Note: the PDK is modified. The flow below ran on ASAP7 with modified .lib files, in which the cells' delays, pin capacitances and power were randomly rescaled. The results are therefore not those of the original ASAP7. The other PDK files (.lef, .gds, wire RC) are unchanged.

`src/rtl/plant_multi_axis.sv`:
```
// Multi-axis rate/angle plant stepped by one shared adder, one axis per cycle.
// Build option: define PLANT_SAT_EN to clamp results; otherwise they wrap.
//
// state  | meaning
// IDLE   | waiting for tick; axis states held
// UPDATE | writing axis idx from the captured inputs
// DONE   | one-cycle completion pulse, then IDLE
module plant_multi_axis #(
  parameter int NUM_AXES   = 3,
  parameter int DATA_W     = 16,
  parameter int DAMP_SHIFT = 0
) (
  input  logic                         clk,
  input  logic                         rst_n,
  input  logic                         tick,
  input  logic [NUM_AXES*DATA_W-1:0]   control_flat,
  input  logic [NUM_AXES*DATA_W-1:0]   disturbance_flat,
  output logic [NUM_AXES*DATA_W-1:0]   angle_flat,
  output logic [NUM_AXES*DATA_W-1:0]   rate_flat,
  output logic                         busy,
  output logic                         done,
  output logic                         overrun
);

  localparam int IDX_W = (NUM_AXES > 1) ? $clog2(NUM_AXES) : 1;
  localparam int SUM_W = DATA_W + 2;
  localparam logic [IDX_W-1:0] LAST_IDX = IDX_W'(NUM_AXES - 1);

  typedef enum logic [1:0] {IDLE, UPDATE, DONE} state_t;

  state_t                    state;
  logic [IDX_W-1:0]          idx;
  logic signed [DATA_W-1:0]  rate_q  [NUM_AXES];
  logic signed [DATA_W-1:0]  angle_q [NUM_AXES];
  logic signed [DATA_W-1:0]  ctl_sh  [NUM_AXES];
  logic signed [DATA_W-1:0]  dist_sh [NUM_AXES];

  logic signed [SUM_W-1:0]   rate_w;
  logic signed [SUM_W-1:0]   damp_w;
  logic signed [SUM_W-1:0]   rate_sum;
  logic signed [SUM_W-1:0]   angle_sum;
  logic signed [DATA_W-1:0]  rate_nx;
  logic signed [DATA_W-1:0]  angle_nx;

  function automatic logic signed [SUM_W-1:0] sx(input logic signed [DATA_W-1:0] v);
    return {{2{v[DATA_W-1]}}, v};
  endfunction

  function automatic logic signed [DATA_W-1:0] reduce(input logic signed [SUM_W-1:0] v);
`ifdef PLANT_SAT_EN
    logic signed [SUM_W-1:0] sat_max;
    logic signed [SUM_W-1:0] sat_min;
    sat_max = {3'b000, {(DATA_W-1){1'b1}}};
    sat_min = {3'b111, {(DATA_W-1){1'b0}}};
    if (v > sat_max)      return sat_max[DATA_W-1:0];
    else if (v < sat_min) return sat_min[DATA_W-1:0];
    else                  return v[DATA_W-1:0];
`else
    return v[DATA_W-1:0];
`endif
  endfunction

  // Shared datapath: both sums use the pre-update rate of axis idx.
  always_comb begin
    rate_w = sx(rate_q[idx]);
    damp_w = '0;
    if (DAMP_SHIFT > 0) damp_w = rate_w >>> DAMP_SHIFT;
    rate_sum  = rate_w + sx(ctl_sh[idx]) + sx(dist_sh[idx]) - damp_w;
    angle_sum = sx(angle_q[idx]) + rate_w;
    rate_nx   = reduce(rate_sum);
    angle_nx  = reduce(angle_sum);
  end

  always_comb begin
    angle_flat = '0;
    rate_flat  = '0;
    for (int i = 0; i < NUM_AXES; i++) begin
      angle_flat[i*DATA_W +: DATA_W] = angle_q[i];
      rate_flat[i*DATA_W +: DATA_W]  = rate_q[i];
    end
  end

  always_ff @(posedge clk) begin
    if (!rst_n) begin
      state   <= IDLE;
      idx     <= '0;
      busy    <= 1'b0;
      done    <= 1'b0;
      overrun <= 1'b0;
      for (int i = 0; i < NUM_AXES; i++) begin
        rate_q[i]  <= '0;
        angle_q[i] <= '0;
        ctl_sh[i]  <= '0;
        dist_sh[i] <= '0;
      end
    end else begin
      done <= 1'b0;
      if (tick && (state != IDLE)) overrun <= 1'b1;
      case (state)
        IDLE: begin
          if (tick) begin
            for (int i = 0; i < NUM_AXES; i++) begin
              ctl_sh[i]  <= control_flat[i*DATA_W +: DATA_W];
              dist_sh[i] <= disturbance_flat[i*DATA_W +: DATA_W];
            end
            idx   <= '0;
            busy  <= 1'b1;
            state <= UPDATE;
          end
        end
        UPDATE: begin
          rate_q[idx]  <= rate_nx;
          angle_q[idx] <= angle_nx;
          if (idx == LAST_IDX) begin
            busy  <= 1'b0;
            done  <= 1'b1;
            state <= DONE;
          end else begin
            idx <= idx + IDX_W'(1);
          end
        end
        DONE:    state <= IDLE;
        default: state <= IDLE;
      endcase
    end
  end

endmodule

```
`config.mk`:
```
export PLATFORM = asap7
export DESIGN_NAME = plant_multi_axis
export DESIGN_NICKNAME = d
export VERILOG_FILES = /design/src/rtl/plant_multi_axis.sv
export SDC_FILE = /design/constraint.sdc
export NUM_CORES = 1
export LEC_CHECK = 0
export BC_NLDM_LIB_FILES = /design/modified/asap7sc7p5t_AO_RVT_FF_nldm_211120.lib /design/modified/asap7sc7p5t_INVBUF_RVT_FF_nldm_220122.lib /design/modified/asap7sc7p5t_OA_RVT_FF_nldm_211120.lib /design/modified/asap7sc7p5t_SIMPLE_RVT_FF_nldm_211120.lib /design/modified/asap7sc7p5t_SEQ_RVT_FF_nldm_220123.lib
export BUFFER_PORTS_ARGS = -buffer_cell BUFx2_ASAP7_75t_R
export CAP_MARGIN = 20
export CORE_ASPECT_RATIO = 1.4
export CORE_MARGIN = 1
export CORE_UTILIZATION = 60
export CORNER = BC
export DETAILED_ROUTE_END_ITERATION = 16
export HOLD_SLACK_MARGIN = 8.0
export PLACE_DENSITY = 0.88
export SLEW_MARGIN = 10
export SYNTH_ARGS = -nofsm -noshare
export SYNTH_HDL_FRONTEND = slang
export SYNTH_SLANG_ARGS = --single-unit
```
`constraint.sdc`:
```
# times in ps, capacitances in fF
create_clock -name clk -period 1410 [get_ports clk]
set_input_delay 282 -clock clk [delete_from_list [all_inputs] [get_ports clk]]
set_output_delay 282 -clock clk [all_outputs]
set_load 2 [all_outputs]
```
`asap7_excerpts/config.mk`:
```
# From asap7/config.mk (excerpt)
# The design's config.mk overrides what is set with ?=.
export DONT_USE_CELLS          = *x1p*_ASAP7* *xp*_ASAP7*
export DONT_USE_CELLS          += SDF* ICG*
export PLACE_DENSITY ?= 0.60
export MIN_ROUTING_LAYER       ?= M2
export MIN_CLK_ROUTING_LAYER   ?= M4
export MAX_ROUTING_LAYER       ?= M7
```
`asap7_excerpts/tech.lef`:
```
# From asap7/lef/asap7_tech_1x_201209.lef (excerpt)
LAYER M1
  TYPE ROUTING ;
  DIRECTION VERTICAL ;
  PITCH 0.036 ;
  WIDTH 0.018 ;
END M1
LAYER M2
  TYPE ROUTING ;
  DIRECTION HORIZONTAL ;
  WIDTH 0.018 ;
  PITCH 0.045 0.036 ;
END M2
LAYER M3
  TYPE ROUTING ;
  DIRECTION VERTICAL ;
  PITCH 0.036 ;
  WIDTH 0.018 ;
END M3
LAYER M4
  TYPE ROUTING ;
  DIRECTION HORIZONTAL ;
  PITCH 0.048 ;
  WIDTH 0.024 ;
END M4
LAYER M5
  TYPE ROUTING ;
  DIRECTION VERTICAL ;
  PITCH 0.048 ;
  WIDTH 0.024 ;
END M5
LAYER M6
  TYPE ROUTING ;
  DIRECTION HORIZONTAL ;
  PITCH 0.064 ;
  WIDTH 0.032 ;
END M6
LAYER M7
  TYPE ROUTING ;
  DIRECTION VERTICAL ;
  PITCH 0.064 ;
  WIDTH 0.032 ;
  TYPE ROUTING ;
  DIRECTION VERTICAL ;
END M7
# From asap7/lef/asap7sc7p5t_28_R_1x_220121a.lef (excerpt)
SITE asap7sc7p5t
  CLASS CORE ;
  SIZE 0.054 BY 0.270 ;
END asap7sc7p5t
```
`asap7_excerpts/setRC.tcl`:
```
# From asap7/setRC.tcl (excerpt)
# Resistance in kohm and capacitance in fF, per um of wire. Final timing uses extracted values instead.
set_layer_rc -layer M2 -resistance 4.62311E-02 -capacitance 1.84542E-01
set_layer_rc -layer M3 -resistance 3.63251E-02 -capacitance 1.53955E-01
set_layer_rc -layer M4 -resistance 2.03083E-02 -capacitance 1.89434E-01
set_layer_rc -layer M5 -resistance 1.93005E-02 -capacitance 1.71593E-01
set_layer_rc -layer M6 -resistance 1.18619E-02 -capacitance 1.76146E-01
set_layer_rc -layer M7 -resistance 1.25311E-02 -capacitance 1.47030E-01
set_wire_rc -signal -resistance 3.23151E-02 -capacitance 1.73323E-01
set_wire_rc -clock -resistance 5.13971E-02 -capacitance 1.44549E-01
```
`asap7_excerpts/modified/cells.lib`:
```
/* Modified .lib (not the original ASAP7 values) */
/* Excerpt of the modified library that the flow read. It holds, for a selection of cell families,
   the type with the most instances after synthesis of the first run. Some cells of the worst setup
   path after layout of the first run are included. Some of that path's arcs have their delay table,
   with only the index points near the path's slews and loads. Where several tables fit an arc's
   edges, the slowest sets its delay; tables that set no delay on this path are left out. The other
   tables are samples, cut to their first index points. All files have the units and conditions of
   the first. Everything else is left out. */
/* /design/modified/asap7sc7p5t_AO_RVT_FF_nldm_211120.lib (modified) */
library (asap7sc7p5t_AO_RVT_FF_nldm_211120) {
  delay_model : table_lookup;
  capacitive_load_unit (1,ff);
  leakage_power_unit : "1pW";
  time_unit : "1ps";
  voltage_unit : "1V";
  input_threshold_pct_fall : 50;
  input_threshold_pct_rise : 50;
  nom_voltage : 0.77;
  output_threshold_pct_fall : 50;
  output_threshold_pct_rise : 50;
  slew_lower_threshold_pct_fall : 10;
  slew_lower_threshold_pct_rise : 10;
  slew_upper_threshold_pct_fall : 90;
  slew_upper_threshold_pct_rise : 90;
  lu_table_template (delay_template_7x7_x1) {
    variable_1 : input_net_transition;
    variable_2 : total_output_net_capacitance;
  }
  cell (AO21x1_ASAP7_75t_R) {
    area : 0.08748;
    leakage_power () {
      value : 152.548;
    }
    pin (Y) {
      direction : output;
      function : "(A1 * A2) + (B)";
      timing () {
        related_pin : "A1";
        timing_sense : positive_unate;
        timing_type : combinational;
        cell_rise (delay_template_7x7_x1) {
          index_1 ("20, 40");
          index_2 ("0.72, 1.44");
          values ( \
            "21.5096, 24.9133", \
            "24.4634, 27.9099" \
          );
        }
      }
    }
    pin (A1) {
      direction : input;
      capacitance : 0.682009;
      rise_capacitance : 0.682009;
      fall_capacitance : 0.672757;
    }
    pin (A2) {
      direction : input;
      capacitance : 0.69759;
      rise_capacitance : 0.69759;
      fall_capacitance : 0.697401;
    }
    pin (B) {
      direction : input;
      capacitance : 0.697909;
      rise_capacitance : 0.6895;
      fall_capacitance : 0.697909;
    }
  }
}
/* /design/modified/asap7sc7p5t_INVBUF_RVT_FF_nldm_220122.lib (modified) */
library (asap7sc7p5t_INVBUF_RVT_FF_nldm_211120) {
  lu_table_template (delay_template_7x7_x1) {
    variable_1 : input_net_transition;
    variable_2 : total_output_net_capacitance;
  }
  power_lut_template (power_template_7x7_x1) {
    variable_1 : input_transition_time;
    variable_2 : total_output_net_capacitance;
  }
  cell (BUFx2_ASAP7_75t_R) {
    area : 0.0729;
    leakage_power () {
      value : 110.463;
    }
    pin (Y) {
      direction : output;
      function : "A";
    }
    pin (A) {
      direction : input;
      capacitance : 0.842481;
      rise_capacitance : 0.842481;
      fall_capacitance : 0.841991;
    }
  }
  cell (BUFx3_ASAP7_75t_R) {
    area : 0.08748;
    pin (Y) {
      direction : output;
      function : "A";
      timing () {
        related_pin : "A";
        timing_sense : positive_unate;
        timing_type : combinational;
        cell_rise (delay_template_7x7_x1) {
          index_1 ("5, 10, 20");
          index_2 ("46.08, 92.16");
          values ( \
            "52.6803, 93.7919", \
            "54.1818, 95.2953", \
            "56.9146, 98.0232" \
          );
        }
      }
    }
    pin (A) {
      direction : input;
      capacitance : 1.01253;
      rise_capacitance : 1.01231;
      fall_capacitance : 1.01253;
    }
  }
  cell (INVx1_ASAP7_75t_R) {
    area : 0.04374;
    leakage_power () {
      value : 40.1179;
    }
    pin (Y) {
      direction : output;
      function : "!A";
      internal_power () {
        related_pin : "A";
        rise_power (power_template_7x7_x1) {
          index_1 ("5, 10");
          index_2 ("0.72, 1.44");
          values ( \
            "0.152992, 0.157567", \
            "0.147305, 0.150059" \
          );
        }
      }
    }
    pin (A) {
      direction : input;
      capacitance : 0.758925;
      rise_capacitance : 0.758883;
      fall_capacitance : 0.758925;
    }
  }
  cell (INVx2_ASAP7_75t_R) {
    area : 0.05832;
    pin (Y) {
      direction : output;
      function : "!A";
      timing () {
        related_pin : "A";
        timing_sense : negative_unate;
        timing_type : combinational;
        cell_fall (delay_template_7x7_x1) {
          index_1 ("80, 160, 320");
          index_2 ("11.52, 23.04, 46.08");
          values ( \
            "62.5803, 93.5164, 142.033", \
            "80.5784, 122.203, 184.937", \
            "103.393, 159.454, 242.21" \
          );
        }
      }
    }
    pin (A) {
      direction : input;
      capacitance : 1.4657;
      rise_capacitance : 1.46463;
      fall_capacitance : 1.4657;
    }
  }
}
/* /design/modified/asap7sc7p5t_OA_RVT_FF_nldm_211120.lib (modified) */
library (asap7sc7p5t_OA_RVT_FF_nldm_211120) {
  lu_table_template (delay_template_7x7_x1) {
    variable_1 : input_net_transition;
    variable_2 : total_output_net_capacitance;
  }
  cell (OA211x2_ASAP7_75t_R) {
    area : 0.11664;
    leakage_power () {
      value : 241.714;
    }
    pin (Y) {
      direction : output;
      function : "(A1 * B * C) + (A2 * B * C)";
      timing () {
        related_pin : "C";
        timing_sense : positive_unate;
        timing_type : combinational;
        when : "(A1 * A2 * B)";
        cell_fall (delay_template_7x7_x1) {
          index_1 ("10, 20, 40, 80");
          index_2 ("1.44, 2.88, 5.76");
          values ( \
            "34.6914, 38.2218, 43.8208", \
            "38.6611, 42.1974, 47.7781", \
            "47.2457, 50.7844, 56.3491", \
            "61.837, 65.6022, 71.4043" \
          );
        }
      }
    }
    pin (A1) {
      direction : input;
      capacitance : 0.508696;
      rise_capacitance : 0.504441;
      fall_capacitance : 0.508696;
    }
    pin (A2) {
      direction : input;
      capacitance : 0.536194;
      rise_capacitance : 0.535863;
      fall_capacitance : 0.536194;
    }
    pin (B) {
      direction : input;
      capacitance : 0.410796;
      rise_capacitance : 0.410796;
      fall_capacitance : 0.404474;
    }
    pin (C) {
      direction : input;
      capacitance : 0.420425;
      rise_capacitance : 0.420425;
      fall_capacitance : 0.412793;
    }
  }
}
/* /design/modified/asap7sc7p5t_SIMPLE_RVT_FF_nldm_211120.lib (modified) */
library (asap7sc7p5t_SIMPLE_RVT_FF_nldm_250407) {
  lu_table_template (delay_template_7x7) {
    variable_1 : input_net_transition;
    variable_2 : total_output_net_capacitance;
  }
  power_lut_template (power_template_7x7) {
    variable_1 : input_transition_time;
    variable_2 : total_output_net_capacitance;
  }
  cell (AND2x2_ASAP7_75t_R) {
    area : 0.08748;
    pin (Y) {
      direction : output;
      function : "(A * B)";
      timing () {
        related_pin : "A";
        timing_sense : positive_unate;
        timing_type : combinational;
        cell_fall (delay_template_7x7) {
          index_1 ("160, 320");
          index_2 ("23.04, 46.08");
          values ( \
            "80.7295, 111.027", \
            "100.606, 130.762" \
          );
        }
      }
    }
    pin (A) {
      direction : input;
      capacitance : 0.531595;
      rise_capacitance : 0.531595;
      fall_capacitance : 0.520982;
    }
    pin (B) {
      direction : input;
      capacitance : 0.54239;
      rise_capacitance : 0.541571;
      fall_capacitance : 0.54239;
    }
  }
  cell (AND3x1_ASAP7_75t_R) {
    area : 0.08748;
    cell_leakage_power : 132.834;
    leakage_power () {
      value : 132.834;
    }
    pin (Y) {
      direction : output;
      function : "(A * B * C)";
    }
    pin (A) {
      direction : input;
      capacitance : 0.614123;
      rise_capacitance : 0.613277;
      fall_capacitance : 0.614123;
    }
    pin (B) {
      direction : input;
      capacitance : 0.5757;
      rise_capacitance : 0.5757;
      fall_capacitance : 0.565199;
    }
    pin (C) {
      direction : input;
      capacitance : 0.606692;
      rise_capacitance : 0.606692;
      fall_capacitance : 0.595469;
    }
  }
  cell (FAx1_ASAP7_75t_R) {
    area : 0.20412;
    pin (CON) {
      direction : output;
      function : "(!A * !B) + (!A * !CI) + (!B * !CI)";
    }
    pin (SN) {
      direction : output;
      function : "(A * B * !CI) + (A * !B * CI) + (!A * B * CI) + (!A * !B * !CI)";
      timing () {
        related_pin : "A";
        timing_sense : positive_unate;
        timing_type : combinational;
        when : "(B * !CI)";
        cell_fall (delay_template_7x7) {
          index_1 ("20, 40");
          index_2 ("1.44, 2.88, 5.76");
          values ( \
            "40.5134, 58.8914, 95.3066", \
            "44.8502, 63.6021, 100.263" \
          );
        }
      }
    }
    pin (A) {
      direction : input;
      capacitance : 2.79929;
      rise_capacitance : 2.79929;
      fall_capacitance : 2.79672;
    }
    pin (B) {
      direction : input;
      capacitance : 3.07151;
      rise_capacitance : 3.06703;
      fall_capacitance : 3.07151;
    }
    pin (CI) {
      direction : input;
      capacitance : 2.26227;
      rise_capacitance : 2.25918;
      fall_capacitance : 2.26227;
    }
  }
  cell (MAJx2_ASAP7_75t_R) {
    area : 0.13122;
    cell_leakage_power : 264.766;
    leakage_power () {
      value : 264.766;
    }
    pin (Y) {
      direction : output;
      function : "(A * B) + (A * C) + (B * C)";
    }
    pin (A) {
      direction : input;
      capacitance : 0.904322;
      rise_capacitance : 0.904322;
      fall_capacitance : 0.903903;
    }
    pin (B) {
      direction : input;
      capacitance : 1.71346;
      rise_capacitance : 1.69832;
      fall_capacitance : 1.71346;
    }
    pin (C) {
      direction : input;
      capacitance : 1.47557;
      rise_capacitance : 1.47208;
      fall_capacitance : 1.47557;
    }
  }
  cell (NAND2x1_ASAP7_75t_R) {
    area : 0.08748;
    cell_leakage_power : 134.362;
    leakage_power () {
      value : 134.362;
    }
    pin (Y) {
      direction : output;
      function : "(!A) + (!B)";
      timing () {
        related_pin : "A";
        timing_sense : negative_unate;
        timing_type : combinational;
        cell_rise (delay_template_7x7) {
          index_1 ("5, 10");
          index_2 ("0.72, 1.44, 2.88");
          values ( \
            "8.68553, 10.9281, 15.2872", \
            "10.5213, 12.7772, 17.166" \
          );
        }
      }
      internal_power () {
        related_pin : "B";
        rise_power (power_template_7x7) {
          index_1 ("5, 10");
          index_2 ("0.72, 1.44, 2.88");
          values ( \
            "0.274532, 0.300152, 0.323594", \
            "0.250389, 0.272617, 0.298472" \
          );
        }
      }
    }
    pin (A) {
      direction : input;
      capacitance : 1.11135;
      rise_capacitance : 1.11135;
      fall_capacitance : 1.07667;
    }
    pin (B) {
      direction : input;
      capacitance : 1.11297;
      rise_capacitance : 1.11131;
      fall_capacitance : 1.11297;
    }
  }
  cell (NOR2x1_ASAP7_75t_R) {
    area : 0.08748;
    cell_leakage_power : 60.0935;
    leakage_power () {
      value : 60.0935;
    }
    pin (Y) {
      direction : output;
      function : "(!A * !B)";
      timing () {
        related_pin : "A";
        timing_sense : negative_unate;
        timing_type : combinational;
        cell_rise (delay_template_7x7) {
          index_1 ("5, 10");
          index_2 ("0.72, 1.44, 2.88");
          values ( \
            "11.6695, 14.9185, 21.2731", \
            "13.7656, 17.1183, 23.5047" \
          );
        }
      }
    }
    pin (A) {
      direction : input;
      capacitance : 1.35091;
      rise_capacitance : 1.30541;
      fall_capacitance : 1.35091;
    }
    pin (B) {
      direction : input;
      capacitance : 1.3692;
      rise_capacitance : 1.3692;
      fall_capacitance : 1.36677;
    }
  }
  cell (OR2x2_ASAP7_75t_R) {
    area : 0.08748;
    cell_leakage_power : 229.618;
    leakage_power () {
      value : 229.618;
    }
    pin (Y) {
      direction : output;
      function : "(A) + (B)";
      timing () {
        related_pin : "A";
        timing_sense : positive_unate;
        timing_type : combinational;
        cell_rise (delay_template_7x7) {
          index_1 ("5, 10, 20");
          index_2 ("1.44, 2.88");
          values ( \
            "13.4267, 15.6407", \
            "14.8937, 17.102", \
            "17.6587, 19.8669" \
          );
        }
      }
    }
    pin (A) {
      direction : input;
      capacitance : 0.740614;
      rise_capacitance : 0.724349;
      fall_capacitance : 0.740614;
    }
    pin (B) {
      direction : input;
      capacitance : 0.737934;
      rise_capacitance : 0.737934;
      fall_capacitance : 0.737198;
    }
  }
  cell (XNOR2x2_ASAP7_75t_R) {
    area : 0.16038;
    cell_leakage_power : 185.238;
    leakage_power () {
      value : 185.238;
    }
    pin (Y) {
      direction : output;
      function : "(A * B) + (!A * !B)";
    }
    pin (A) {
      direction : input;
      capacitance : 1.22293;
      rise_capacitance : 1.21569;
      fall_capacitance : 1.22293;
    }
    pin (B) {
      direction : input;
      capacitance : 1.1462;
      rise_capacitance : 1.1462;
      fall_capacitance : 1.03759;
    }
  }
  cell (XOR2x2_ASAP7_75t_R) {
    area : 0.16038;
    pin (Y) {
      direction : output;
      function : "(A * !B) + (!A * B)";
      timing () {
        related_pin : "B";
        timing_sense : non_unate;
        timing_type : combinational;
        cell_rise (delay_template_7x7) {
          index_1 ("80, 160, 320");
          index_2 ("2.88, 5.76");
          values ( \
            "73.2415, 81.0712", \
            "89.9552, 97.8016", \
            "115.859, 123.722" \
          );
        }
      }
    }
    pin (A) {
      direction : input;
      capacitance : 1.12528;
      rise_capacitance : 1.03815;
      fall_capacitance : 1.12528;
    }
    pin (B) {
      direction : input;
      capacitance : 1.22237;
      rise_capacitance : 1.22237;
      fall_capacitance : 1.21498;
    }
  }
}
/* /design/modified/asap7sc7p5t_SEQ_RVT_FF_nldm_220123.lib (modified) */
library (asap7sc7p5t_SEQ_RVT_FF_nldm_220123) {
  lu_table_template (delay_template_7x7) {
    variable_1 : input_net_transition;
    variable_2 : total_output_net_capacitance;
  }
  power_lut_template (passive_power_template_7x1) {
    variable_1 : input_transition_time;
  }
  cell (DFFHQNx1_ASAP7_75t_R) {
    area : 0.2916;
    leakage_power () {
      value : 198.921;
    }
    pin (QN) {
      direction : output;
      function : "IQN";
      timing () {
        related_pin : "CLK";
        timing_sense : non_unate;
        timing_type : rising_edge;
        cell_rise (delay_template_7x7) {
          index_1 ("5, 10, 20");
          index_2 ("0.72, 1.44");
          values ( \
            "35.4426, 38.9405", \
            "37.0942, 40.5503", \
            "39.7863, 43.2863" \
          );
        }
      }
    }
    pin (CLK) {
      direction : input;
      capacitance : 0.756914;
      rise_capacitance : 0.750301;
      fall_capacitance : 0.756914;
      internal_power () {
        when : "(!D * !QN)";
        fall_power (passive_power_template_7x1) {
          index_1 ("5, 10");
          values ( \
            "0.802932, 0.796451" \
          );
        }
      }
    }
    pin (D) {
      direction : input;
      capacitance : 0.900957;
      rise_capacitance : 0.900957;
      fall_capacitance : 0.897921;
    }
    ff (IQN,IQNN) {
      clocked_on : "CLK";
      next_state : "!D";
    }
  }
}
```
(results with the modified .lib)
* Cells and area after synthesis of the first run, for the excerpt's cell types
** Instances and area
- INVx1 :: count 250, area of all instances 10.935 µm²
- DFFHQNx1 :: count 233, area of all instances 67.943 µm²
- NAND2x1 :: count 121, area of all instances 10.585 µm²
- AO21x1 :: count 102, area of all instances 8.923 µm²
- OA211x2 :: count 83, area of all instances 9.681 µm²
- BUFx2 :: count 74, area of all instances 5.395 µm²
- XNOR2x2 :: count 46, area of all instances 7.377 µm²
- AND3x1 :: count 44, area of all instances 3.849 µm²
- XOR2x2 :: count 33, area of all instances 5.293 µm²
- AND2x2 :: count 32, area of all instances 2.799 µm²
- NOR2x1 :: count 30, area of all instances 2.624 µm²
- MAJx2 :: count 20, area of all instances 2.624 µm²
- OR2x2 :: count 19, area of all instances 1.662 µm²
- FAx1 :: count 17, area of all instances 3.470 µm²
- BUFx3 :: count 4, area of all instances 0.350 µm²
- INVx2 :: count 2, area of all instances 0.117 µm²
- types not in the excerpt (26) :: count 288, area of all instances 38.506 µm²
- total :: count 1398, area of all instances 182.133 µm²

* Cell delays on the worst setup path of the routed design of the first run
Extracted parasitics: loads include the wires, and delays are computed at the effective capacitance, not at the whole load.
** Launch
- Path kind :: register to register
- Launch clock arrival :: 79.2 ps
** Arcs
- DFFHQNx1 :: pins CLK -> QN, edges rise -> rise, input wire delay 0.0 ps, slew at the input 16.4 ps, load 1.02 fF, arc delay 40.3 ps, arrival at the output 119.5 ps
- BUFx3 :: pins A -> Y, edges rise -> rise, input wire delay 0.0 ps, slew at the input 15.1 ps, load 52.09 fF, arc delay 50.3 ps, arrival at the output 169.9 ps
- INVx2 :: pins A -> Y, edges rise -> fall, input wire delay 15.8 ps, slew at the input 128.6 ps, load 26.42 fF, arc delay 116.9 ps, arrival at the output 302.5 ps
- AND2x2 :: pins A -> Y, edges fall -> fall, input wire delay 5.6 ps, slew at the input 168.3 ps, load 28.53 fF, arc delay 82.0 ps, arrival at the output 390.1 ps
- AO21x1 :: pins A2 -> Y, edges fall -> fall, input wire delay 14.4 ps, slew at the input 104.2 ps, load 2.87 fF, arc delay 51.7 ps, arrival at the output 456.2 ps
- FAx1 :: pins A -> SN, edges fall -> fall, input wire delay 0.2 ps, slew at the input 28.3 ps, load 5.69 fF, arc delay 95.6 ps, arrival at the output 552.0 ps
- XOR2x2 :: pins B -> Y, edges fall -> rise, input wire delay 0.3 ps, slew at the input 116.5 ps, load 3.80 fF, arc delay 83.3 ps, arrival at the output 635.6 ps
- AND5x1 :: pins A -> Y, edges rise -> rise, input wire delay 0.2 ps, slew at the input 30.9 ps, load 1.37 fF, arc delay 36.7 ps, arrival at the output 672.6 ps
- OAI21x1 :: pins B -> Y, edges rise -> fall, input wire delay 0.1 ps, slew at the input 18.3 ps, load 2.14 fF, arc delay 15.6 ps, arrival at the output 688.3 ps
- OA211x2 :: pins C -> Y, edges fall -> fall, input wire delay 0.3 ps, slew at the input 24.4 ps, load 2.54 fF, arc delay 43.1 ps, arrival at the output 731.7 ps
- OA211x2 :: pins A1 -> Y, edges fall -> fall, input wire delay 0.4 ps, slew at the input 17.2 ps, load 0.64 fF, arc delay 28.3 ps, arrival at the output 760.4 ps
- AO221x1 :: pins C -> Y, edges fall -> fall, input wire delay 0.0 ps, slew at the input 14.6 ps, load 2.88 fF, arc delay 44.0 ps, arrival at the output 804.4 ps
- MAJx2 :: pins C -> Y, edges fall -> fall, input wire delay 0.2 ps, slew at the input 29.9 ps, load 2.00 fF, arc delay 26.7 ps, arrival at the output 831.3 ps
- AOI211x1 :: pins C -> Y, edges fall -> rise, input wire delay 0.1 ps, slew at the input 13.2 ps, load 0.76 fF, arc delay 16.0 ps, arrival at the output 847.4 ps
- AO21x1 :: pins B -> Y, edges rise -> rise, input wire delay 0.1 ps, slew at the input 41.4 ps, load 3.34 fF, arc delay 35.5 ps, arrival at the output 882.9 ps
- AO21x1 :: pins A1 -> Y, edges rise -> rise, input wire delay 0.3 ps, slew at the input 34.3 ps, load 1.08 fF, arc delay 25.3 ps, arrival at the output 908.6 ps
** End of the path
- Arrival :: 908.7 ps
- Data required time :: 1474.8 ps
- Slack :: 566.1 ps

(results with the modified .lib)
==> results of run 1 <==
==> area by class of cell <==
| class | count | share of cell area |
|---|---|---|
| clock buffer | 24 | 0.02063 |
| clock inverter | 15 | 0.003790 |
| inverter | 253 | 0.05568 |
| multi-input combinational | 826 | 0.4813 |
| sequential | 233 | 0.3398 |
| tap | 152 | 0.02216 |
| timing repair buffer | 206 | 0.07660 |
==> final timing paths <==
kind / from / to / slack, ps / cells after the start
min: angle_q[2][10] / angle_q[2][10] / 40 / 1
min reg2reg: angle_q[2][10] / angle_q[2][10] / 40 / 1
max reg2reg: flop / rate_q[0][14] / 566 / 15
max: flop / rate_q[0][14] / 566 / 15
==> cell usage in the layout, fill, tap and decap left out, types with 7 or more instances in the layout <==
master    netlist  routed
BUFx2          74     197
OAI21x1         7       7
MAJx2          20      20
AO211x2        13      13
OR3x1          12      12
INVx1         250     259
XNOR2x2        46      46
OR2x2          19      19
AND2x2         32      32
DFFHQNx1      233     232
AO21x1        102     101
OA21x2         40      40
AOI21x1        11      11
XOR2x2         33      33
NOR2x2          7       8
OAI22x1        65      65
AO22x1         97      97
INVx2           2       7
NOR2x1         30      29
AND3x1         44      44
FAx1           17      17
NAND2x1       121     121
OA211x2        83      83
BUFx8           0      20
==> power breakdown <==
part	total (µW)	internal (µW)	leakage [µW]	switching, µW
combinational	197	84.4	0.149	113
sequential	308	298	0.0500	9.80
clock	170	56.6	0.00501	113
==> flip-flops by register name (all words and copies together), names as in the netlist, named ones only <==
| signal | count |
|---|---|
| rate_q | 64 |
| done | 1 |
| angle_q | 64 |
| idx | 2 |
| ctl_sh | 48 |
| overrun | 1 |
| busy | 1 |
| state | 2 |
| dist_sh | 48 |
==> kinds of logic after synthesis <==
family	after synthesis	synth area share
AOI/OAI and AO/OA	428	0.2830
xor gates and xnor gates	84	0.07437
adders and majority gates	37	0.03346
buffers and inverters	339	0.09870
DFF	233	0.3730
and+or+nand+nor	277	0.1374
==> per-stage QoR <==
stage / hold WS, ps / instance area, µm² / utilization / setup WS (ps) / total power (µW)
global placement: 39.44 / 194.9 / 0.6465 / 591.8 / 510.7
global route: 40.80 / 200.0 / 0.6637 / 548.2 / 691.2
finish: 40.04 / 200.0 / 0.6637 / 566.1 / 675.7
floorplan: 38.58 / 182.1 / - / 698.1 / 487.0
CTS: 40.07 / 200.0 / 0.6637 / 579.2 / 674.8
detailed placement: 39.83 / 195.2 / 0.6475 / 583.0 / 513.4
==> metal layers <==
metal	up-vias	wire, µm	GRT usage
M1	4916	-	-
M2	6926	1333	0.2610
M3	866	1952	0.2579
M4	132	437	0.03043
M5	0	162	0.03875
M6	0	0	0
M7	-	0	0
==> impl_metrics.csv, run 1 <==
group,metric,value,unit
setup_path,cpPeakStageDelay,117,ps
floorplanning,die_y,22.61,µm
setup_path,worstSetupStartpointType,"flop",
setup_path,crit_path_cell_trace,"BUFx3 -> INVx2 -> AND2x2 -> AO21x1 -> FAx1 -> XOR2x2 -> AND5x1 -> OAI21x1 -> OA211x2 -> OA211x2 -> AO221x1 -> MAJx2 -> AOI211x1 -> AO21x1 -> AO21x1",
clock_network,cts-root-buf,"BUFx4",
timing,setup_violations,0,
finish,seq_area,67.97,µm²
clock_network,numCtsBuffers,23,
floorplanning,fp.dieArea,378.2,µm²
synthesis,netlist_instances,1398,
detailed_routing,drt-pass1-iter-count,4,
detailed_routing,wirelength,3.886,mm
clock_network,postCtsSetupBuffers,0,
detailed_routing,drt_iter0_drc,285,
detailed_routing,viasPerCell,7.513,
timing,worstMarginPinSlew,270.4,ps
clock_network,clkTransAtPathRegs,16,ps
floorplanning,io_pins,198,
setup_path,critical_path_arrival,909,ps
setup_path,crit_path_top_delay_cell,"INVx2",
timing,max_freq,1185,MHz
placement,portBuffers,197,
timing,hold_viol_final,0,
synthesis,synth_top_cell_area_share,0.3730,
floorplanning,rows,76,
synthesis,synth.most_common_cell,"INVx1",
setup_path,cpMostUsedCell,"AO21x1",
global_route,grt_start_max_net_pins,137,
timing,grt_setup_unrepaired,"no",
timing,fin_crit,843.9,ps
synthesis,ys_types,42,
setup_path,crit_buf_inv,2,
setup_path,crit_path_end_kind,"flop",
floorplanning,die_w,16.72,µm
synthesis,synth_ff_type,"DFFHQNx1",
synthesis,yosysTopAreaCell,"DFFHQNx1",
clock_network,cts.sinks,233,
timing,post-route-period-util,0.5985,
finish,area_growth_syn_to_layout,9.831,%
synthesis,synth_area_per_cell,0.1303,µm²
clock_network,tritoncts,"built",
finish,fin_nets,1659,
clock_network,hold_buffers,0,
timing,relSlewSlack,0.1551,
global_route,grtUsageTotal,0.1211,
synthesis,synthTopCellsByArea,"DFFHQNx1 37%, AO22x1 7.0%, INVx1 6.0%, NAND2x1 5.8%, OA211x2 5.3%",
synthesis,syn-num-nets,1514,
clock_network,htreeDepth,1,
placement,gp_congestion,0.5919,
finish,multiInputGateArea,96.29,µm²
detailed_routing,wl_per_cell,2.274,µm
outcome,outcome,"complete, no violations",
synthesis,yosys-top-cells-count,"250 x INVx1, 233 x DFFHQNx1, 121 x NAND2x1, 102 x AO21x1, 97 x AO22x1",
floorplanning,core_area,301.4,µm²
setup_path,criticalPathCategory,"flop to flop",
setup_path,cpLargestDelayFamily,"compound AO/OA/AOI/OAI gates",
finish,n_fill_cell,1541,
clock_network,cts_resized,0,
timing,fin_skew,7.333,ps
pwr,power_leakage,0.2043,µW
detailed_routing,drtAntennaViolNets,0,
placement,dp_hpwl,2.885,mm
setup_path,path_max_fanout,65,
floorplanning,initial_core_util,0.6043,
synthesis,seq_area_frac_synth,0.3730,
timing,drv_slew,0,
synthesis,mappedNetlistArea,182.1,µm²
worst_hold_path,hp-class,"flop to flop",
pwr,power_density,3378,nW/µm²
pwr,peakVddDrop,1048,µV
finish,layout.cells.non_filler,1709,
timing,setup-tns-final,0,ps
global_route,first_global_vias,11860,
detailed_routing,num_vias,12840,
finish,final_layout_size_suffix_gt1_frac,0.3468,
synthesis,yosys_warnings,3,
flow_run,cap_violations,0,
clock_network,clock_latency,81,ps
finish,num_antenna_cells,0,
placement,dp_cells,1670,
global_route,grt_pass1_wl,5.968,mm
clock_network,cts_max_path_buffers,3,
setup_path,required,1475,ps
detailed_routing,post-route-drc-count,0,
synthesis,async_reset_ff_frac,0,
synthesis,ys_ff_latch,233,
global_route,overflow,0,
(Power assumes the default switching activity.)
==> run 2, diff against run 1 <==
CORE_UTILIZATION = 53   (was 60)
PLACE_DENSITY = 0.83   (was 0.88)
clock period = 710 ps   (was 1410 ps; I/O delays follow)
(results with the modified .lib)
==> run 2 against run 1 <==
Net effect:
- fmax is 24% higher
- register-to-register slack got worse by 540 ps
- largest cell class unchanged
- total power increased by 110%
- sequential power grew 98%
- clock skew up 2.6 ps
==> impl_metrics.csv, run 2 (synthesis gave the netlist of run 1 again) <==
group,metric,value,unit
outcome,outcome,"complete, no violations",
timing,setup-tns-final,0,ps
clock_network,cts_resized,0,
finish,multiInputGateArea,96.29,µm²
timing,fin_skew,9.918,ps
setup_path,crit_path_end_kind,"flop",
floorplanning,core_area,337.1,µm²
placement,dp_cells,1682,
finish,fin_nets,1656,
global_route,top_usage_layer,"M3",
timing,relSlewSlack,0.2074,
finish,reg_top3,"angle_q (64), rate_q (64)",
pwr,p_int,900.4,µW
pwr,share_seq_of_total_power,0.439,
pwr,peakVddDrop,3482,µV
floorplanning,die_y,23.93,µm
timing,setup_violations,0,
flow_run,cap_violations,0,
finish,seq_area,67.97,µm²
global_route,first_global_vias,11740,
finish,final_cell_mix,"249 x INVx1, 232 x DFFHQNx1, 197 x BUFx2",
global_route,m4_usage,0.02170,
floorplanning,io_pins,198,
pwr,sw_frac_of_total,0.3531,
detailed_routing,drt-pass1-iter-count,4,
timing,fin_crit,682.7,ps
placement,dp_hpwl,3.003,mm
setup_path,criticalPathCategory,"flop to flop",
global_route,grt_start_max_net_pins,98,
clock_network,clock_latency,72,ps
placement,dpl_cell_area,195.8,µm²
timing,max_freq,1465,MHz
pwr,power_density,6893,nW/µm²
global_route,overflow,0,
detailed_routing,num_vias,12740,
setup_path,worstSetupStartpointType,"flop",
finish,layout_commonest_cell,"INVx1",
setup_path,required,763,ps
global_route,grtUsageTotal,0.1132,
detailed_routing,wl_m3,2.094,mm
pwr,power_leakage,0.2069,µW
finish,fin_area,201.9,µm²
finish,layout.cells.non_filler,1706,
floorplanning,rows,80,
floorplanning,initial_core_util,0.5403,
pwr,power_frac_comb,0.283,
timing,postLayoutSetupSlackWorst,27.34,ps
clock_network,numCtsBuffers,12,
detailed_routing,wl_per_cell,2.351,µm
placement,portBuffers,197,
clock_network,clkTransAtPathRegs,21,ps
timing,hold_viol_final,0,
finish,final_layout_size_suffix_gt1_frac,0.3486,
timing,worstMarginPinSlew,253.6,ps
finish,area_growth_syn_to_layout,10.88,%
clock_network,htreeDepth,1,
finish,num_antenna_cells,0,
detailed_routing,drt_iter0_drc,274,
timing,holdWs,39.69,ps
timing,grt_setup_unrepaired,"no",
floorplanning,die_w,17.67,µm
detailed_routing,post-route-drc-count,0,
detailed_routing,wl_m2,1.401,mm
setup_path,critical_path_arrival,736,ps
detailed_routing,wirelength,4.011,mm
clock_network,cts-root-buf,"BUFx8",
finish,n_fill_cell,1698,
global_route,grt_pass1_wl,6.146,mm
setup_path,path_max_fanout,49,
detailed_routing,wl_m4,394,µm
placement,gp_congestion,0.6058,
pwr,switchingPower,491.5,µW
clock_network,tritoncts,"built",
floorplanning,fp.dieArea,422.8,µm²
global_route,m3_usage,0.2527,
detailed_routing,drtAntennaViolNets,0,
worst_hold_path,hp-class,"flop to flop",
clock_network,cts_max_path_buffers,3,
pwr,clkPwrFrac,0.279,
clock_network,cts.sinks,233,
detailed_routing,viasPerCell,7.465,
global_route,grtUsagem2,0.2484,
placement,dp_worst_setup_slack,12.32,ps
timing,post-route-period-util,0.9615,
timing,drv_slew,0,
-- run 2: cell types whose count changed in the layout (fill, tap and decap cells not counted), sizes merged --
cell / previous run / this run
CKINVDC: 0 / 2
INV: 268 / 255
-- run 2: cell type report --
cell class / instances / share of cell area
Clock buffer: 16 / 0.02325
Clock inverter: 4 / 0.005487
Inverter: 253 / 0.05516
Multi-Input combinational cell: 826 / 0.4768
Sequential cell: 233 / 0.3366
Tap cell: 160 / 0.02310
Timing Repair Buffer: 214 / 0.07963
-- run 2: final timing paths --
kind	startpoint	cells past startpoint	end	slack, ps
max	flop	15	rate_q[0][15]	27
max reg2reg	flop	15	rate_q[0][15]	27
min	angle_q[2][4]	1	angle_q[2][4]	40
min reg2reg	angle_q[2][4]	1	angle_q[2][4]	40
-- run 2: critical path, cell delays in order (launching register included) --
cell      delay, ps
DFFHQNx3         84
BUFx3            59
NOR2x1           29
AO21x1           34
AOI21x1          28
INVx1            50
FAx1            109
OR2x2            36
AND3x1           16
OA21x2           17
OR5x1            30
OA211x2          41
MAJx2            25
MAJx2            23
XNOR2x2          40
AO21x1           24
-- run 2: power groups by stage --
stage | registers [µW] | logic [µW] | clock network [µW]
2_1_floorplan | 629 | 338 | 0
3_3_place_gp | 632 | 383 | 0
3_5_place_dp | 632 | 388 | 0
4_1_cts | 611 | 389 | 388
5_1_grt | 612 | 408 | 401
6_report | 611 | 394 | 388
-- run 2: per-stage QoR --
step	total power (µW)	utilization
after floorplan	966.9	-
after global routing	1422	0.5991
after global placement	1015	0.5808
after detailed placement	1020	0.5808
after CTS	1389	0.5981
final	1392	0.5991
-- run 2: routing by layer --
metal  vias up  share of wire
M6           0              0
M1        4904              -
M3         790           0.52
M2        6933           0.35
M4         108          0.098
M7           -              0
M5           0          0.030
-- run 2: repair_timing --
item / in CTS / in global routing
setup endpoints to repair: 0 / 5
hold buffers: 0 / 0
setup buffers: 0 / 4
==> run 3, diff against run 2 <==
RECOVER_POWER = 50   (was not set)
(results with the modified .lib)
==> run 3 against run 2 <==
Net effect:
- core utilization is essentially flat
- sequential cell count did not move
- critical path depth unchanged
- hold slack about the same
- clock-buffer cell count unchanged
- register-to-register slack about the same
- highest routed layer unchanged
==> impl_metrics.csv, run 3 (synthesis gave the netlist of run 1 again) <==
group,metric,value,unit
timing,setup_violations,0,
detailed_routing,wirelength,4.017,mm
timing,max_freq,1466,MHz
floorplanning,fp.dieArea,422.8,µm²
timing,worstMarginPinSlew,255.0,ps
timing,grt_setup_unrepaired,"no",
detailed_routing,drt_iter0_drc,281,
finish,n_fill_cell,1701,
worst_hold_path,hp-class,"flop to flop",
placement,gp_congestion,0.6058,
setup_path,cpPeakStageDelay,108,ps
finish,area_growth_syn_to_layout,10.82,%
clock_network,clock_latency,72,ps
clock_network,cts-root-buf,"BUFx8",
setup_path,criticalPathCategory,"flop to flop",
clock_network,tritoncts,"built",
global_route,first_global_vias,11740,
placement,dp_hpwl,3.003,mm
finish,seq_area,67.97,µm²
detailed_routing,drt-pass1-iter-count,4,
timing,post-route-period-util,0.9608,
placement,dp_worst_setup_slack,12.32,ps
setup_path,worstSetupStartpointType,"flop",
flow_run,cap_violations,0,
clock_network,clkTransAtPathRegs,22,ps
detailed_routing,post-route-drc-count,0,
setup_path,crit_path_top_delay_cell,"FAx1",
global_route,overflow,0,
detailed_routing,wl_per_cell,2.355,µm
detailed_routing,num_vias,12710,
placement,portBuffers,197,
clock_network,htreeDepth,1,
timing,drv_slew,0,
finish,final_cell_mix,"249 x INVx1, 232 x DFFHQNx1, 200 x BUFx2",
floorplanning,io_pins,198,
floorplanning,core_area,337.1,µm²
pwr,power_density,6896,nW/µm²
clock_network,numCtsBuffers,12,
clock_network,cts.sinks,233,
floorplanning,rows,80,
pwr,peakVddDrop,4464,µV
timing,hold_viol_final,0,
global_route,grt_start_max_net_pins,98,
finish,fin_util,0.5987,
finish,layout_commonest_cell,"INVx1",
clock_network,cts_resized,0,
pwr,power.total,1392,µW
pwr,power_leakage,0.2066,µW
setup_path,crit_path_end_kind,"flop",
timing,postLayoutSetupSlackWorst,27.85,ps
detailed_routing,viasPerCell,7.448,
setup_path,required,764,ps
finish,reg_top3,"angle_q (64), rate_q (64)",
setup_path,critical_path_arrival,736,ps
timing,relSlewSlack,0.2031,
outcome,outcome,"complete, no violations",
timing,fin_skew,10.27,ps
floorplanning,initial_core_util,0.5403,
global_route,grtUsageTotal,0.1132,
finish,final_layout_size_suffix_gt1_frac,0.3480,
timing,setup-tns-final,0,ps
setup_path,path_max_fanout,49,
finish,num_antenna_cells,0,
global_route,grt_pass1_wl,6.146,mm
setup_path,crit_path_cell_trace,"BUFx3 -> NOR2x1 -> AO21x1 -> AOI21x1 -> INVx1 -> FAx1 -> OR2x2 -> AND3x1 -> OA21x2 -> OR5x1 -> OA211x2 -> MAJx2 -> MAJx2 -> XNOR2x2 -> AO21x1",
floorplanning,die_w,17.67,µm
timing,fin_crit,682.2,ps
floorplanning,die_y,23.93,µm
detailed_routing,drtAntennaViolNets,0,
finish,fin_nets,1656,
clock_network,cts_max_path_buffers,3,
finish,multiInputGateArea,96.27,µm²
run 3: cell types whose count changed in the layout (fill, tap and decap cells not counted):
cell,previous run,this run
AO21x2,3,2
BUFx3,13,11
BUFx6f,4,3
BUFx2,197,200
AO21x1,101,102
run 3: timing repair:
| action | 4_1_cts | 5_1_grt |
|---|---|---|
| setup endpoints to repair | 0 | 5 |
| setup buffers | 0 | 4 |
| hold buffers | 0 | 0 |
run 3: worst max-delay path: cells and delay by family, from the launching register on:
kind	cells	cell delay, ps
AND/OR/NAND/NOR	4	111
buffers and inverters	2	109
XOR/XNOR	1	40
adder cells (fa/ha/maj)	3	156
AO/OA/AOI/OAI	5	144
flip-flops	1	84
run 3: per-layer routing:
metal	GRT usage	wire length (µm)
M7	0	0
M6	0	0
M5	0.02294	122
M4	0.02170	383
M3	0.2527	2095
M2	0.2484	1414
run 3: area by class of cell:
type / count / share of cell area
multi-input combinational: 826 / 0.4770
sequential: 233 / 0.3368
timing repair buffer: 214 / 0.07917
inverter: 253 / 0.05519
clock buffer: 16 / 0.02326
tap: 160 / 0.02312
clock inverter: 4 / 0.005490
run 3: worst paths after layout:
| kind | slack [ps] | cells past startpoint | startpoint | end |
|---|---|---|---|---|
| worst min-delay path | 40 | 1 | angle_q[2][4] | angle_q[2][4] |
| worst max-delay path | 28 | 15 | flop | rate_q[0][15] |
| worst min register to register | 40 | 1 | angle_q[2][4] | angle_q[2][4] |
| worst max register to register | 28 | 15 | flop | rate_q[0][15] |
run 3: where the power goes:
part / internal (µW) / total, µW / switching [µW]
Sequential: 590 / 611 / 20.4
Clock: 141 / 387 / 246
Combinational: 169 / 394 / 224
run 3: metrics by stage:
stage          instance area [µm²]  instances  hold WS [ps]
6_report                     201.8       1706         39.70
5_1_grt                      201.8       1706         40.53
2_1_floorplan                182.1       1398         38.58
4_1_cts                      201.6       1702         39.70
3_3_place_gp                 195.8       1682         39.46
3_5_place_dp                 195.8       1682         39.75
